File: config.mk
export PLATFORM = asap7
export DESIGN_NAME = io_uart_tx
export DESIGN_NICKNAME = d
export VERILOG_FILES = /design/src/rtl/io_uart_tx.sv
export SDC_FILE = /design/constraint.sdc
export NUM_CORES = 1
export LEC_CHECK = 0
export ABC_AREA = 1
export ABC_CLOCK_PERIOD_IN_PS = 360
export BUFFER_PORTS_ARGS = -buffer_cell BUFx4_ASAP7_75t_R
export CAP_MARGIN = 25
export CORE_MARGIN = 1
export CORE_UTILIZATION = 29
export CORNER = BC
export DETAILED_ROUTE_END_ITERATION = 16
export PLACE_DENSITY = 0.54
export SYNTH_ARGS = -nofsm -noshare
export SYNTH_HDL_FRONTEND = slang
export SYNTH_SLANG_ARGS = --single-unit
File: constraint.sdc
# times in ps, capacitances in fF
create_clock -name clk -period 360 [get_ports clk]
set_clock_uncertainty 5 [all_clocks]
set_input_delay 0 -clock clk [delete_from_list [all_inputs] [get_ports clk]]
set_output_delay 0 -clock clk [all_outputs]
set_load 5 [all_outputs]
File: src/rtl/io_uart_tx.sv
`default_nettype none
// ============================================================================
// Module   : io_uart_tx
// Purpose  : Memory-mapped 8N1 UART transmitter with a small byte FIFO.
//            Registers: 0x0 TXDATA, 0x4 STATUS, 0x8 BAUDDIV, 0xC CTRL.
// Revision : 1.0  initial release
// ============================================================================
module io_uart_tx #(
  parameter int          DEPTH       = 4,
  parameter logic [15:0] DEFAULT_DIV = 16'd433
) (
  input  logic        clk,
  input  logic        rst,
  input  logic [3:0]  addressIO,
  input  logic [31:0] dataInIO,
  input  logic        wEnIO,
  output logic [31:0] dataOutIO,
  output logic        txd,
  output logic        irq
);

  localparam int         PW      = (DEPTH > 1) ? $clog2(DEPTH) : 1;
  localparam logic [3:0] DEPTH_C = 4'(DEPTH);

  typedef enum logic [1:0] {
    IDLE  = 2'd0,
    START = 2'd1,
    DATA  = 2'd2,
    STOP  = 2'd3
  } state_t;

  state_t        state_q;
  logic [7:0]    mem_q [DEPTH];
  logic [PW-1:0] wr_ptr_q;
  logic [PW-1:0] rd_ptr_q;
  logic [3:0]    count_q;
  logic [3:0]    count_d;
  logic          ovf_q;
  logic [15:0]   baud_q;
  logic [1:0]    ctrl_q;
  logic [7:0]    shift_q;
  logic [2:0]    bit_idx_q;
  logic [15:0]   baud_cnt_q;
  logic          txd_q;
  logic          irq_q;

  logic sel_tx, sel_st, sel_bd, sel_ct;
  logic fifo_empty, fifo_full;
  logic push, pop, bit_end;
  logic [7:0] head;
  logic unused_bits;

  assign sel_tx = wEnIO && (addressIO[3:2] == 2'd0);
  assign sel_st = wEnIO && (addressIO[3:2] == 2'd1);
  assign sel_bd = wEnIO && (addressIO[3:2] == 2'd2);
  assign sel_ct = wEnIO && (addressIO[3:2] == 2'd3);

  assign fifo_empty = (count_q == 4'd0);
  assign fifo_full  = (count_q == DEPTH_C);
  // Acceptance looks only at the pre-edge count, so a same-edge pop never
  // makes room for a push into a full FIFO.
  assign push       = sel_tx && !fifo_full;
  assign bit_end    = (baud_cnt_q == 16'd0);
  // Pops happen from IDLE, or at the very end of a stop bit for back-to-back frames.
  assign pop        = ctrl_q[0] && !fifo_empty &&
                      ((state_q == IDLE) || ((state_q == STOP) && bit_end));
  assign head       = mem_q[rd_ptr_q];
  assign count_d    = count_q + {3'd0, push} - {3'd0, pop};

  assign unused_bits = ^{dataInIO[31:16], addressIO[1:0]};

  // Control/status registers written by the CPU
  always_ff @(posedge clk or posedge rst) begin
    if (rst) begin
      baud_q <= DEFAULT_DIV;
      ctrl_q <= 2'd0;
      ovf_q  <= 1'b0;
    end else begin
      if (sel_bd) baud_q <= dataInIO[15:0];
      if (sel_ct) ctrl_q <= dataInIO[1:0];
      if (sel_tx && fifo_full)         ovf_q <= 1'b1;
      else if (sel_st && dataInIO[3])  ovf_q <= 1'b0;
    end
  end

  // FIFO storage; contents need no reset since count gates every read
  always_ff @(posedge clk) begin
    if (push) mem_q[wr_ptr_q] <= dataInIO[7:0];
  end

  // FIFO pointers and occupancy; pointers wrap naturally since DEPTH is a power of 2
  always_ff @(posedge clk or posedge rst) begin
    if (rst) begin
      wr_ptr_q <= '0;
      rd_ptr_q <= '0;
      count_q  <= 4'd0;
    end else begin
      if (push) wr_ptr_q <= wr_ptr_q + PW'(1);
      if (pop)  rd_ptr_q <= rd_ptr_q + PW'(1);
      count_q <= count_d;
    end
  end

  // TX state machine: framing, per-bit period latching, registered txd and irq
  always_ff @(posedge clk or posedge rst) begin
    if (rst) begin
      state_q    <= IDLE;
      txd_q      <= 1'b1;
      irq_q      <= 1'b0;
      shift_q    <= 8'd0;
      bit_idx_q  <= 3'd0;
      baud_cnt_q <= 16'd0;
    end else begin
      irq_q <= ctrl_q[1] & fifo_empty & (state_q == IDLE);
      case (state_q)
        IDLE: begin
          txd_q <= 1'b1;
          if (pop) begin
            shift_q    <= head;
            baud_cnt_q <= baud_q;
            txd_q      <= 1'b0;
            state_q    <= START;
          end
        end
        START: begin
          if (bit_end) begin
            txd_q      <= shift_q[0];
            shift_q    <= {1'b0, shift_q[7:1]};
            bit_idx_q  <= 3'd0;
            baud_cnt_q <= baud_q;
            state_q    <= DATA;
          end else begin
            baud_cnt_q <= baud_cnt_q - 16'd1;
          end
        end
        DATA: begin
          if (bit_end) begin
            baud_cnt_q <= baud_q;
            if (bit_idx_q == 3'd7) begin
              txd_q   <= 1'b1;
              state_q <= STOP;
            end else begin
              txd_q     <= shift_q[0];
              shift_q   <= {1'b0, shift_q[7:1]};
              bit_idx_q <= bit_idx_q + 3'd1;
            end
          end else begin
            baud_cnt_q <= baud_cnt_q - 16'd1;
          end
        end
        STOP: begin
          if (bit_end) begin
            if (pop) begin
              shift_q    <= head;
              baud_cnt_q <= baud_q;
              txd_q      <= 1'b0;
              state_q    <= START;
            end else begin
              state_q <= IDLE;
            end
          end else begin
            baud_cnt_q <= baud_cnt_q - 16'd1;
          end
        end
        default: state_q <= IDLE;
      endcase
    end
  end

  // Zero-latency register read mux
  always_comb begin
    dataOutIO = 32'd0;
    case (addressIO[3:2])
      2'd1:    dataOutIO = {24'd0, count_q, ovf_q, (state_q != IDLE), fifo_full, fifo_empty};
      2'd2:    dataOutIO = {16'd0, baud_q};
      2'd3:    dataOutIO = {30'd0, ctrl_q};
      default: dataOutIO = 32'd0;
    endcase
  end

  assign txd = txd_q;
  assign irq = irq_q;

endmodule
`default_nettype wire

* Yosys cells after proc, flatten, opt, wreduce, memory -nomap -nowiden
Memory sizes are Yosys's and may differ from the RTL's.
Index checks and enable logic that the tools add are counted.
** Word-level totals
- Register bits after elaboration :: 58
- Bits in latches :: 0
- RAM bits :: 32
- ROM bits :: 0
- Input bits :: 39
- Output and inout bits :: 34
- Memories :: 1
** Memories
- mem_q :: words 4, bits a word 8, rd ports 1, clocked after Yosys merged registers in 0, write ports 1, RTL line 33 : logic [7:0] mem_q [DEPTH];
** Cells by class
- Add/sub/neg operators :: 6
- $mul :: 0
- Divide/modulo/power cells :: 0
- Order comparisons :: 0
- Equality and inequality tests :: 15
- Shift-type cells :: 0
- Mux-type cells :: 33
- Bitwise gates (word level) :: 2
- Reductions and logical operators :: 25
** Operators by type and width (number)
- $pmux W16 S3 :: 2
- $mux W16 :: 3
- $mux W8 :: 5
- $pmux W8 S4 :: 1
- $logic_not A16 Y1 :: 1
- $sub A16 B1 Y16 const B :: 1
- $ne A2 B2 Y1 const B :: 7
- $reduce_and A4 Y1 :: 3
- $mux W1 :: 11
- $logic_and A1 B1 Y1 :: 10
- $mux W2 :: 5
- $mux W3 :: 3
- $eq A2 B2 Y1 const B :: 4
- $pmux W2 S4 :: 1
- $pmux W3 S2 :: 1
- $reduce_bool A2 Y1 :: 3
- $reduce_and A5 Y1 :: 1
- $add A2 B1 Y2 const B :: 2
- $add A4 B1 Y4 :: 1
- $eq A2 B1 Y1 const B :: 2
- $eq A4 B3 Y1 const B :: 1
- $logic_not A2 Y1 :: 2
- $logic_not A4 Y1 :: 1
- $pmux W1 S4 :: 1
- other kinds (7) :: 9

* Depth between registers and ports, before layout
Gate-level depths: netlist of the first run.
- Depth after elaboration :: 7
- Depth in mapped cells :: 12

* Worst setup path before layout of the first run
No wires, ideal clock.
- Path kind :: register -> register
- Start point :: register state_q[1]
- End point :: register count_q[2]
- Setup time :: 14.7 ps
- Arrival time :: 248.2 ps
- Data required time :: 340.3 ps
- Path slack :: 92.1 ps
- Stages on the path, launching flop included :: 13
- Path buffers :: 1
- Path through :: DFFASRHQNx1 -> INVx2 -> NAND2x1 -> INVx1 -> NOR2x2 -> INVx3 -> NOR2x2 -> BUFx2 -> AOI21x1 -> OAI21x1 -> FAx1 -> XOR2x2 -> XOR2x2
** Between the ends
- Word-level cells in the longest chain between the ends :: 5
** Ends and longest elaborated chain
- start, declared :: RTL line 32 : state_t state_q;
- start signal, assigned :: RTL line 107 : state_q <= IDLE;
- start signal, assigned :: RTL line 122 : state_q <= START;
- start signal, assigned :: RTL line 131 : state_q <= DATA;
- $eq A2 B2 Y1 :: RTL line 66 : ((state_q == IDLE) || ((state_q == STOP) && bit_end));
- $logic_and A1 B1 Y1 :: RTL line 66
- $logic_or A1 B1 Y1 * :: RTL line 66
- $logic_and A1 B1 Y1 * :: RTL line 65 : assign pop = ctrl_q[0] && !fifo_empty &&
- $sub A4 B1 Y4 * :: RTL line 68 : assign count_d = count_q + {3'd0, push} - {3'd0, pop};
- via count_d[2] :: RTL line 37 : logic [3:0] count_d;
- end signal, assigned :: RTL line 100 : count_q <= count_d;
- end, declared :: RTL line 36 : logic [3:0] count_q;
Mark *: on every way through the listed nets, which the timed path passes. The rest lies on a longest branch.
A chain may end at the register's enable or synchronous reset.

* Final worst setup path of the first run
- Start point :: register state_q[0]
- End point :: register count_q[2]
Same word-level chain as after synthesis.

==> results by group, run 1 <==
Status
  • Status: completed

Clocking
  • CTS sink count: 90
  • Clock Tree Buf Depth: 2
  • Post-CTS Setup Inserts: 0
  • CTS tree: built
  • Reg clk slew, reported paths: 23 ps
  • Clk Latency, worst-skew pair: just over 50 ps
  • H-tree levels: 3
  • CTS hold repair buffers: 73
  • Resized cells post-CTS: 0
  • CTS buffer count: 9
  • Root buf cell: BUFx4

Global route
  • Largest net degree at the start of global routing: 46
  • M2 global-route usage: 0.1436
  • GR Util M3: 0.1201
  • Vias in the first global route: ~5200
  • Global-route wire length before repair: 2628 um
  • Tot GR Track Use: 0.06017
  • M4 usage: 0.01030
  • GR Overflow Total: 0
  • Most used routing layer: M2

Synthesis
  • Dominant cell type by area after synthesis: DFFASRHQNx1
  • Mapped Area: 78.00 sq um
  • Mapped Cells: 600
  • Mean Syn Cell Area: 0.1300 sq um
  • Post-synthesis sequential area ratio: 0.4015
  • Synth Register Bits: 90
  • Top cells by area, synth: DFFASRHQNx1 28%, AO21x1 12%, DFFHQNx1 12%
  • Yosys cell types: 36
  • YS warnings: 1
  • Top-area cell type share of the netlist area: 0.2819

Drt
  • Via count: between 5000 and 6000
  • DR iter-0 viols: 103
  • DRT Pass-1 Iters: 2
  • Drt total wl: 1670 um
  • WL/cell: 1.893 um
  • Final ANT Viol Nets: 0
  • Vias per inst: 6.420
  • DRC: 0

Placed design
  • Port Buf Inserts: 38
  • Placed cell areas: ~86 sq um
  • Setup WS pre-CTS: 47.72 ps
  • Post-DP HPWL: 1156 um
  • Final Wtd Congestion: ~0.52
  • Inst Count DP: 793

Layout
  • Filler Cell Count: approximately 1300
  • Area occupied by registers: ~31 sq um
  • Area of the multi-input gates: 39.91 sq um
  • Inserted Diodes: 0
  • Nets: 797
  • Design area: 93.31 sq um
  • Layout area overhead: 19.63%
  • Share of cells above drive strength 1: 0.2612
  • Final std cells w/o fill: 882

Timing
  • Setup tns final: 0 ps
  • Final min period: 316.8 ps
  • Worst Tran Pin Value: 176.1 ps
  • RSZ-0062 raised after global routing: false
  • Final Hold Viols: 0
  • Max Slew Vio Count: 0
  • Tcrit/Tclk final: 0.8801
  • Worst Setup Slack, final: 43.16 ps
  • Slew headroom: 0.4498
  • Fmax: between 3 and 4 GHz
  • # setup viols final: 0

Critical path
  • Worst Reg-to-Reg Cells: 11
  • Worst Setup End Kind: register
  • WP data arrival: ~350 ps
  • Worst path required time: 392 ps
  • Kind of critical path: register to register
  • CP delay by family, top: simple AND/OR/NAND/NOR gates
  • Critical path launch point type: register
  • Slowest stage delay, CP: 66 ps
  • CP Max Fanout: 15
  • Stages on the worst setup path: 11
  • Buf/Inv on CP: 2
  • Slowest cell on crit path: DFFASRHQNx1
  • Crit-path cells: NAND2x1 > INVx1 > NOR2x2 > INVx3 > NOR2x2 > NAND2x2 > NOR2x2 > OAI21x1 > FAx1 > XOR2x2 > XOR2x2
  • Most common cell on crit path: NOR2x2

Power
  • Int Pwr: ~1.2 mW
  • Comb pwr share: 0.504
  • Pwr Total: 2.083 mW
  • PwrDens: 22320 nW/um^2
  • Sw frac: 0.4124
  • Sequential power share: 0.369
  • Leakage: 47.50 nW
  • Psw: 0.8591 mW
  • Clock power frac: 0.127
  • VDD IR max: ~4.4 mV

Floorplan
  • # IOs: 73
  • Die Ht: 18.40 um
  • Die X: 18.40 um
  • Num rows: 60
  • Core box area: 265.1 sq um
  • Initial Utilization: 0.2943
  • Die area: 338.6 sq um

Min path
  • Worst hold path type: primary input to async pin

Job
  • Max Cap Violations: 0
[layer usage]
metal / up-vias / routed length, um
M7: - / 0
M6: 0 / 0
M5: 0 / 50
M4: 51 / 78
M3: 205 / 819
M2: 3198 / 721
M1: 2208 / -
[synthesized netlist by cell type, drive strengths merged]
cell,instances
OR4,4
AO22,7
INV,68
AO221,2
AOI211,1
NOR3,1
DFFASRHQN,58
NOR2,73
AND3,49
AO21,107
TIEHI,1
NAND3,3
OA21,9
NAND2,38
BUF,44
XNOR2,3
AOI21,16
AND4,4
FA,1
XOR2,10
AND2,16
OA211,1
TIELO,1
DFFHQN,32
OR3,1
OAI21,43
AOI22,6
OR2,1
[cells in the final DEF, fill, tap and decap left out, types with 2 or more instances in the layout]
| cell type | synthesis | routed |
|---|---|---|
| AO22x1 | 7 | 7 |
| AO221x1 | 2 | 2 |
| XOR2x2 | 10 | 10 |
| NOR2x1 | 65 | 65 |
| OR4x1 | 4 | 4 |
| INVx1 | 61 | 60 |
| AND2x2 | 15 | 15 |
| AND3x1 | 49 | 49 |
| XNOR2x2 | 3 | 3 |
| AO21x1 | 107 | 107 |
| AOI21x1 | 16 | 16 |
| AOI22x1 | 6 | 6 |
| DFFHQNx1 | 32 | 32 |
| TIELOx1 | 1 | 16 |
| BUFx2 | 32 | 73 |
| NAND3x1 | 3 | 3 |
| NAND2x1 | 29 | 29 |
| INVx2 | 5 | 6 |
| NOR2x2 | 8 | 8 |
| INVx3 | 2 | 3 |
| NAND2x2 | 9 | 9 |
| TIEHIx1 | 1 | 58 |
| OAI21x1 | 43 | 43 |
| BUFx4 | 0 | 47 |
| BUFx3 | 8 | 7 |
| AND4x1 | 4 | 4 |
| OA21x2 | 9 | 9 |
| DFFASRHQNx1 | 58 | 58 |
[area by class of cell]
cell class              count  share of cell area
clock buffers              11             0.01578
repair buffers            118              0.1052
well taps                 120             0.03750
tie cells                  74             0.03469
clock inverters             5             0.01016
inverters                  68             0.03344
flip-flops and latches     90              0.3356
multi-input cells         396              0.4277
[state kept, by name (all words and copies together), names as in the netlist]
| name | count |
|---|---|
| rd_ptr_q | 2 |
| ctrl_q | 2 |
| count_q | 4 |
| state_q | 2 |
| bit_idx_q | 3 |
| irq | 1 |
| txd | 1 |
| mem_q | 32 |
| shift_q | 8 |
| baud_cnt_q | 16 |
| baud_q | 16 |
| ovf_q | 1 |
| wr_ptr_q | 2 |
[power groups by stage]
stage / clock (mW) / sequential (mW) / combinational (mW)
floorplan: 0 / 0.751 / 0.942
global placement: 0 / 0.784 / 1.01
detailed placement: 0 / 0.782 / 1.02
CTS: 0.270 / 0.770 / 1.05
global route: 0.280 / 0.782 / 1.10
finish: 0.265 / 0.769 / 1.05
[through the flow]
stage                     hold slack, ps    util
after floorplan                   -2.081       -
after global routing               1.105  0.3520
after global placement             20.00  0.3228
final                              2.532  0.3520
after detailed placement           20.16  0.3228
after CTS                          2.348  0.3520
[worst paths after layout]
kind / startpoint / endpoint / slack, ps
max reg2reg: state_q[0] / count_q[2] / 43
min reg2reg: bit_idx_q[2] / bit_idx_q[2] / 36
max: state_q[0] / count_q[2] / 43
min: rst / shift_q[6] / 3
min in group clk: dataInIO[5] / mem_q[2][5] / 3
max in group asynchronous: rst / baud_cnt_q[10] / 262
[cells by family after synthesis]
logic type,share of synthesized area
XOR/XNOR,0.02673
AND/OR/NAND/NOR,0.2318
AO/OA/AOI/OAI,0.2505
buffers and inverters,0.08579
adder cells (fa/ha/maj),0.002617
other,0.001121
flip-flops,0.4015
[worst reg2reg max path, stage by stage (launching register included)]
cell and delay [ps]:
DFFASRHQNx1 66, NAND2x1 29, INVx1 15, NOR2x2 26, INVx3 29, NOR2x2 22, NAND2x2 11, NOR2x2 17
OAI21x1 12, FAx1 20, XOR2x2 30, XOR2x2 23
No activity file was read; power rests on OpenSTA's default activity.
==> run 2: changes to the inputs <==
--- a/config.mk
+++ b/config.mk
@@ -10,10 +10,10 @@
 export BUFFER_PORTS_ARGS = -buffer_cell BUFx4_ASAP7_75t_R
 export CAP_MARGIN = 25
 export CORE_MARGIN = 1
-export CORE_UTILIZATION = 29
+export CORE_UTILIZATION = 59
 export CORNER = BC
 export DETAILED_ROUTE_END_ITERATION = 16
-export PLACE_DENSITY = 0.54
+export PLACE_DENSITY = 0.89
 export SYNTH_ARGS = -nofsm -noshare
 export SYNTH_HDL_FRONTEND = slang
 export SYNTH_SLANG_ARGS = --single-unit
==> results by group, run 2 (synthesized netlist as in run 1, its figures left out) <==
Status
  • Status: completed

Clocking
  • Clk Latency, worst-skew pair: between 50 and 60 ps
  • CTS sink count: 90
  • Reg clk slew, reported paths: 23 ps
  • CTS tree: built
  • Clock Tree Buf Depth: 2
  • Root buf cell: BUFx4
  • H-tree levels: 3
  • CTS buffer count: 9

Layout
  • Inserted Diodes: 0
  • Final std cells w/o fill: roughly 840
  • Design area: 92.61 sq um
  • Final core utilization: 0.7134
  • Largest registers: mem_q (32), baud_cnt_q (16), baud_q (16)
  • Filler Cell Count: 537
  • Most frequent cells in the layout: 107 x AO21x1, 74 x BUFx2, 65 x NOR2x1
  • Most flop-heavy register: mem_q
  • Commonest non-fill, non-tap cell in the layout: AO21x1
  • Nets: 795
  • Max reg flops: 32
  • Share of cells above drive strength 1: 0.2592
  • Layout area overhead: 18.73%

Placed design
  • Setup WS pre-CTS: between 60 and 70 ps
  • Port Buf Inserts: 38
  • Placed cell areas: 84.26 sq um
  • Inst Count DP: 754
  • Post-DP HPWL: 1074 um
  • Final Wtd Congestion: slightly below 0.6

Critical path
  • Crit-path cells: NAND2x1 > INVx1 > NOR2x2 > INVx3 > NOR2x2 > NAND2x2 > NOR2x2 > OAI21x1 > FAx1 > XOR2x2 > XOR2x2
  • Slowest stage delay, CP: 66 ps
  • Kind of critical path: register to register
  • Critical path launch point type: register
  • Worst path required time: between 300 and 400 ps
  • CP delay by family, top: simple AND/OR/NAND/NOR gates
  • Most common cell on crit path: NOR2x2
  • Worst Setup End Kind: register
  • Slowest cell on crit path: DFFASRHQNx1
  • CP Max Fanout: 15
  • Buf/Inv on CP: 2
  • WP data arrival: 338 ps

Power
  • VDD IR max: 8.768 mV
  • Leakage: ~48 nW
  • Pwr Total: 2.146 mW
  • PwrDens: 23180 nW/um^2

Timing
  • Worst Tran Pin Value: between 200 and 250 ps
  • Final Hold Viols: 0
  • Final min period: 304.9 ps
  • Worst Setup Slack, final: about 55 ps
  • Fmax: ~3.3 GHz
  • Max Slew Vio Count: 0
  • Slew headroom: 0.2917
  • # setup viols final: 0
  • Hold slack: 3.712 ps
  • RSZ-0062 raised after global routing: false
  • Tcrit/Tclk final: 0.8469
  • Setup tns final: 0 ps

Global route
  • Tot GR Track Use: 0.1169
  • Vias in the first global route: ~5400
  • Largest net degree at the start of global routing: 59
  • Global-route wire length before repair: 2688 um
  • GR Overflow Total: 0

Drt
  • WL M2: around 540 um
  • DRT Pass-1 Iters: 4
  • WL/cell: around 2.0 um
  • Routed length on M4: between 200 and 250 um
  • WL M3: 902 um
  • DRC: 0
  • Drt total wl: 1703 um
  • DR iter-0 viols: around 130
  • Via count: 6063
  • Final ANT Viol Nets: 0
  • Vias per inst: around 7

Job
  • Max Cap Violations: 0

Floorplan
  • # IOs: 73
  • Die X: approximately 13 um
  • Core box area: 129.8 sq um
  • Num rows: between 40 and 50
  • Die area: 182.2 sq um
  • Initial Utilization: 0.6009
  • Die Ht: between 10 and 15 um

Min path
  • Worst hold path type: primary input to register
[run 2: cell count changes in the layout (fill, tap and decap cells not counted), sizes merged]
cell / delta
BUF: -2
CKINVDC: +1
INV: -1
[run 2: cell type report]
class                   count  area (sq um)  share of cell area
multi-input cells         396         39.91              0.4309
flip-flops and latches     90         31.32              0.3382
clock buffers              11         1.793             0.01936
repair buffers            116         9.623              0.1039
tie cells                  74         3.237             0.03495
well taps                  84         2.449             0.02645
inverters                  68         3.120             0.03369
clock inverters             5         1.166             0.01259
[run 2: worst paths after layout]
| kind | start | to | slack [ps] | depth (start not counted) |
|---|---|---|---|---|
| worst max-delay path | state_q[0] | count_q[2] | 55 | 11 |
| worst min register to register | bit_idx_q[2] | bit_idx_q[2] | 38 | 1 |
| max in group asynchronous | rst | baud_q[5] | 247 | 4 |
| worst min-delay path | dataInIO[4] | mem_q[0][4] | 4 | 5 |
| min in group asynchronous | rst | shift_q[4] | 8 | 4 |
| worst max register to register | state_q[0] | count_q[2] | 55 | 11 |
[run 2: layer usage]
metal  vias to the layer above  track usage  share of wire
M1                        2204            -              -
M2                        3256       0.2493           0.31
M3                         521       0.2540           0.53
M4                          82      0.02429           0.12
M5                           0      0.04132          0.036
M6                           0            0              0
M7                           -            0              0
[run 2: where the power goes]
part	total, mW	internal [mW]	switching [mW]
sequential	0.774	0.610	0.164
combinational	1.07	0.502	0.568
clock	0.302	0.148	0.154
total	2.15	1.26	0.887
[run 2: timing repair]
| item | CTS | global route |
|---|---|---|
| gates resized for setup | 0 | 0 |
| hold buffers | 73 | 1 |
| setup endpoints to repair | 0 | 0 |
| setup buffers | 0 | 0 |
| endpoints found under the hold margin | 72 | 2 |
[run 2: worst min-delay path, delay by kind of cell]
kind	cells	cell delay [ps]
buffers and inverters	4	56
AO/OA/AOI/OAI	1	16
==> run 3: changes to the inputs <==
--- a/config.mk
+++ b/config.mk
@@ -6,14 +6,14 @@
 export NUM_CORES = 1
 export LEC_CHECK = 0
 export ABC_AREA = 1
-export ABC_CLOCK_PERIOD_IN_PS = 360
+export ABC_CLOCK_PERIOD_IN_PS = 270
 export BUFFER_PORTS_ARGS = -buffer_cell BUFx4_ASAP7_75t_R
 export CAP_MARGIN = 25
 export CORE_MARGIN = 1
-export CORE_UTILIZATION = 59
+export CORE_UTILIZATION = 53
 export CORNER = BC
 export DETAILED_ROUTE_END_ITERATION = 16
-export PLACE_DENSITY = 0.89
+export PLACE_DENSITY = 0.85
 export SYNTH_ARGS = -nofsm -noshare
 export SYNTH_HDL_FRONTEND = slang
 export SYNTH_SLANG_ARGS = --single-unit
==> constraint.sdc (replaced) <==
# times in ps, capacitances in fF
create_clock -name clk -period 270 [get_ports clk]
set_clock_uncertainty 5 [all_clocks]
set_input_delay 0 -clock clk [delete_from_list [all_inputs] [get_ports clk]]
set_output_delay 0 -clock clk [all_outputs]
set_load 5 [all_outputs]
==> results by group, run 3 (synthesized netlist as in run 1, its figures left out) <==
Drt
  • DR iter-0 viols: 92
  • WL/cell: approximately 1.9 um
  • Vias per inst: 6.767
  • DRT Pass-1 Iters: 4
  • WL M2: between 500 and 600 um
  • Drt total wl: 1674 um
  • WL M3: slightly below 900 um
  • Final ANT Viol Nets: 0
  • Routed length on M4: 201 um
  • DRC: 0
  • Via count: between 5000 and 6000

Clocking
  • CTS tree: built
  • Resized cells post-CTS: 0
  • Reg clk slew, reported paths: 27 ps
  • Clk Latency, worst-skew pair: 54 ps
  • CTS buffer count: 9
  • Root buf cell: BUFx4
  • Clock Tree Buf Depth: 2
  • H-tree levels: 3
  • CTS sink count: 90

Power
  • Comb pwr share: 0.541
  • Psw: 1.203 mW
  • PwrDens: between 30000 and 40000 nW/um^2
  • Int Pwr: 1.655 mW
  • Sw frac: 0.4209
  • Clock power frac: 0.117
  • Sequential power share: 0.342
  • Leakage: 49.57 nW
  • VDD IR max: 7.265 mV

Layout
  • Design area: 95.11 sq um
  • Final core utilization: 0.6618
  • Commonest non-fill, non-tap cell in the layout: AO21x1
  • Layout area overhead: 21.93%
  • Max reg flops: 32
  • Inserted Diodes: 0
  • Largest registers: mem_q (32), baud_cnt_q (16), baud_q (16)
  • Most frequent cells in the layout: 107 x AO21x1, 74 x BUFx2, 65 x NOR2x1
  • Share of cells above drive strength 1: 0.2864
  • Most flop-heavy register: mem_q
  • Nets: between 800 and 900

Critical path
  • WP data arrival: 298 ps
  • Most common cell on crit path: NOR2x2
  • Slowest cell on crit path: DFFASRHQNx1
  • Worst path required time: around 300 ps
  • Slowest stage delay, CP: 52 ps
  • Worst Setup End Kind: register
  • R2R Path Start: state_q[1]
  • Worst Setup SP: state_q[1]
  • Crit-path cells: INVx2 > NAND2x1 > INVx1 > NOR2x2 > INVx3 > NOR2x2 > NAND2x2 > NOR2x2 > OAI21x1 > FAx1 > XOR2x2 > XOR2x2
  • Kind of critical path: register to register
  • CP Max Fanout: 6
  • Critical path launch point type: register

Timing
  • Tcrit/Tclk final: 0.9799
  • Setup tns final: 0 ps
  • Hold slack: 0.2357 ps
  • Max Slew Vio Count: 0
  • Final Hold Viols: 0
  • Final min period: 264.6 ps
  • Fmax: 3.780 GHz
  • # setup viols final: 0
  • Worst Tran Pin Value: ~120 ps
  • Slew headroom: 0.6357

Floorplan
  • Die X: ~14 um
  • Die Ht: 14.13 um
  • Die area: between 150 and 200 sq um
  • Num rows: 44
  • Core box area: 143.7 sq um
  • # IOs: 73
  • Initial Utilization: 0.5428

Job
  • Max Cap Violations: 0

Placed design
  • Port Buf Inserts: 38
  • Placed cell areas: between 80 and 90 sq um
  • Final Wtd Congestion: 0.5850
  • Post-DP HPWL: 1131 um

Global route
  • Global-route wire length before repair: 2715 um
  • Vias in the first global route: between 5000 and 6000
  • Largest net degree at the start of global routing: 29
  • Tot GR Track Use: 0.1075
  • GR Overflow Total: 0

Min path
  • Worst hold path type: primary input to register
  • Worst hold path startpoint: dataInIO[6]

Status
  • Status: completed
-- run 3: cell count changes in the layout (fill, tap and decap cells not counted) --
cell | previous run | this run
INVx3 | 3 | 2
CKINVDCx10 | 0 | 1
BUFx24 | 2 | 0
BUFx3 | 4 | 33
INVx6 | 0 | 1
CKINVDCx8 | 1 | 2
-- run 3: through the flow --
step | setup WS (ps) | power, mW | std cells
after CTS | 3.024 | 2.839 | 874
after floorplan | 2.140 | 2.258 | 672
after global routing | -1.230 | 2.950 | 877
after detailed placement | 8.656 | 2.469 | 784
after global placement | 14.45 | 2.441 | 784
final | 5.428 | 2.858 | 877
-- run 3: area by class of cell --
class,count,area (sq um)
inverters,68,3.120
multi-input cells,396,39.91
well taps,88,2.566
tie cells,74,3.237
clock buffers,9,0.9185
flip-flops and latches,90,31.32
repair buffers,145,12.16
fillers,634,48.60
clock inverters,7,1.881
-- run 3: final timing paths --
path / end / slack (ps) / depth (start not counted)
setup / recovery: count_q[2] / 5 / 12
hold / removal: mem_q[0][6] / 0.2 / 5
setup reg to reg: count_q[2] / 5 / 12
hold reg to reg: bit_idx_q[2] / 39 / 1
max in group asynchronous: baud_cnt_q[1] / 194 / 6
min in group asynchronous: rd_ptr_q[1] / 1 / 5
-- run 3: timing repair --
action,in CTS,in global routing
setup endpoints to repair,0,1
setup buffers,0,3
hold endpoints to repair,87,0
hold buffers,74,0
-- run 3: power by group through the flow --
stage	clock (mW)	combinational (mW)	sequential, mW
floorplan	0	1.26	1.00
global placement	0	1.45	0.989
detailed placement	0	1.47	0.994
CTS	0.336	1.53	0.977
global route	0.350	1.61	0.989
finish	0.335	1.55	0.976
-- run 3: critical path: cells and delay by family, from the launching register on --
family          cells  cell delay [ps]
buf+inv             3               38
compound gates      1               13
fa+ha+maj           1               17
xor+xnor            2               51
flops               1               52
simple gates        5               71
-- run 3: per-layer routing --
metal	part of all wire	up-vias	track usage
M1	-	2262	-
M2	0.33	3172	0.2379
M3	0.53	445	0.2318
M4	0.12	56	0.02469
M5	0.024	0	0.02577
M6	0	0	0
M7	0	-	0
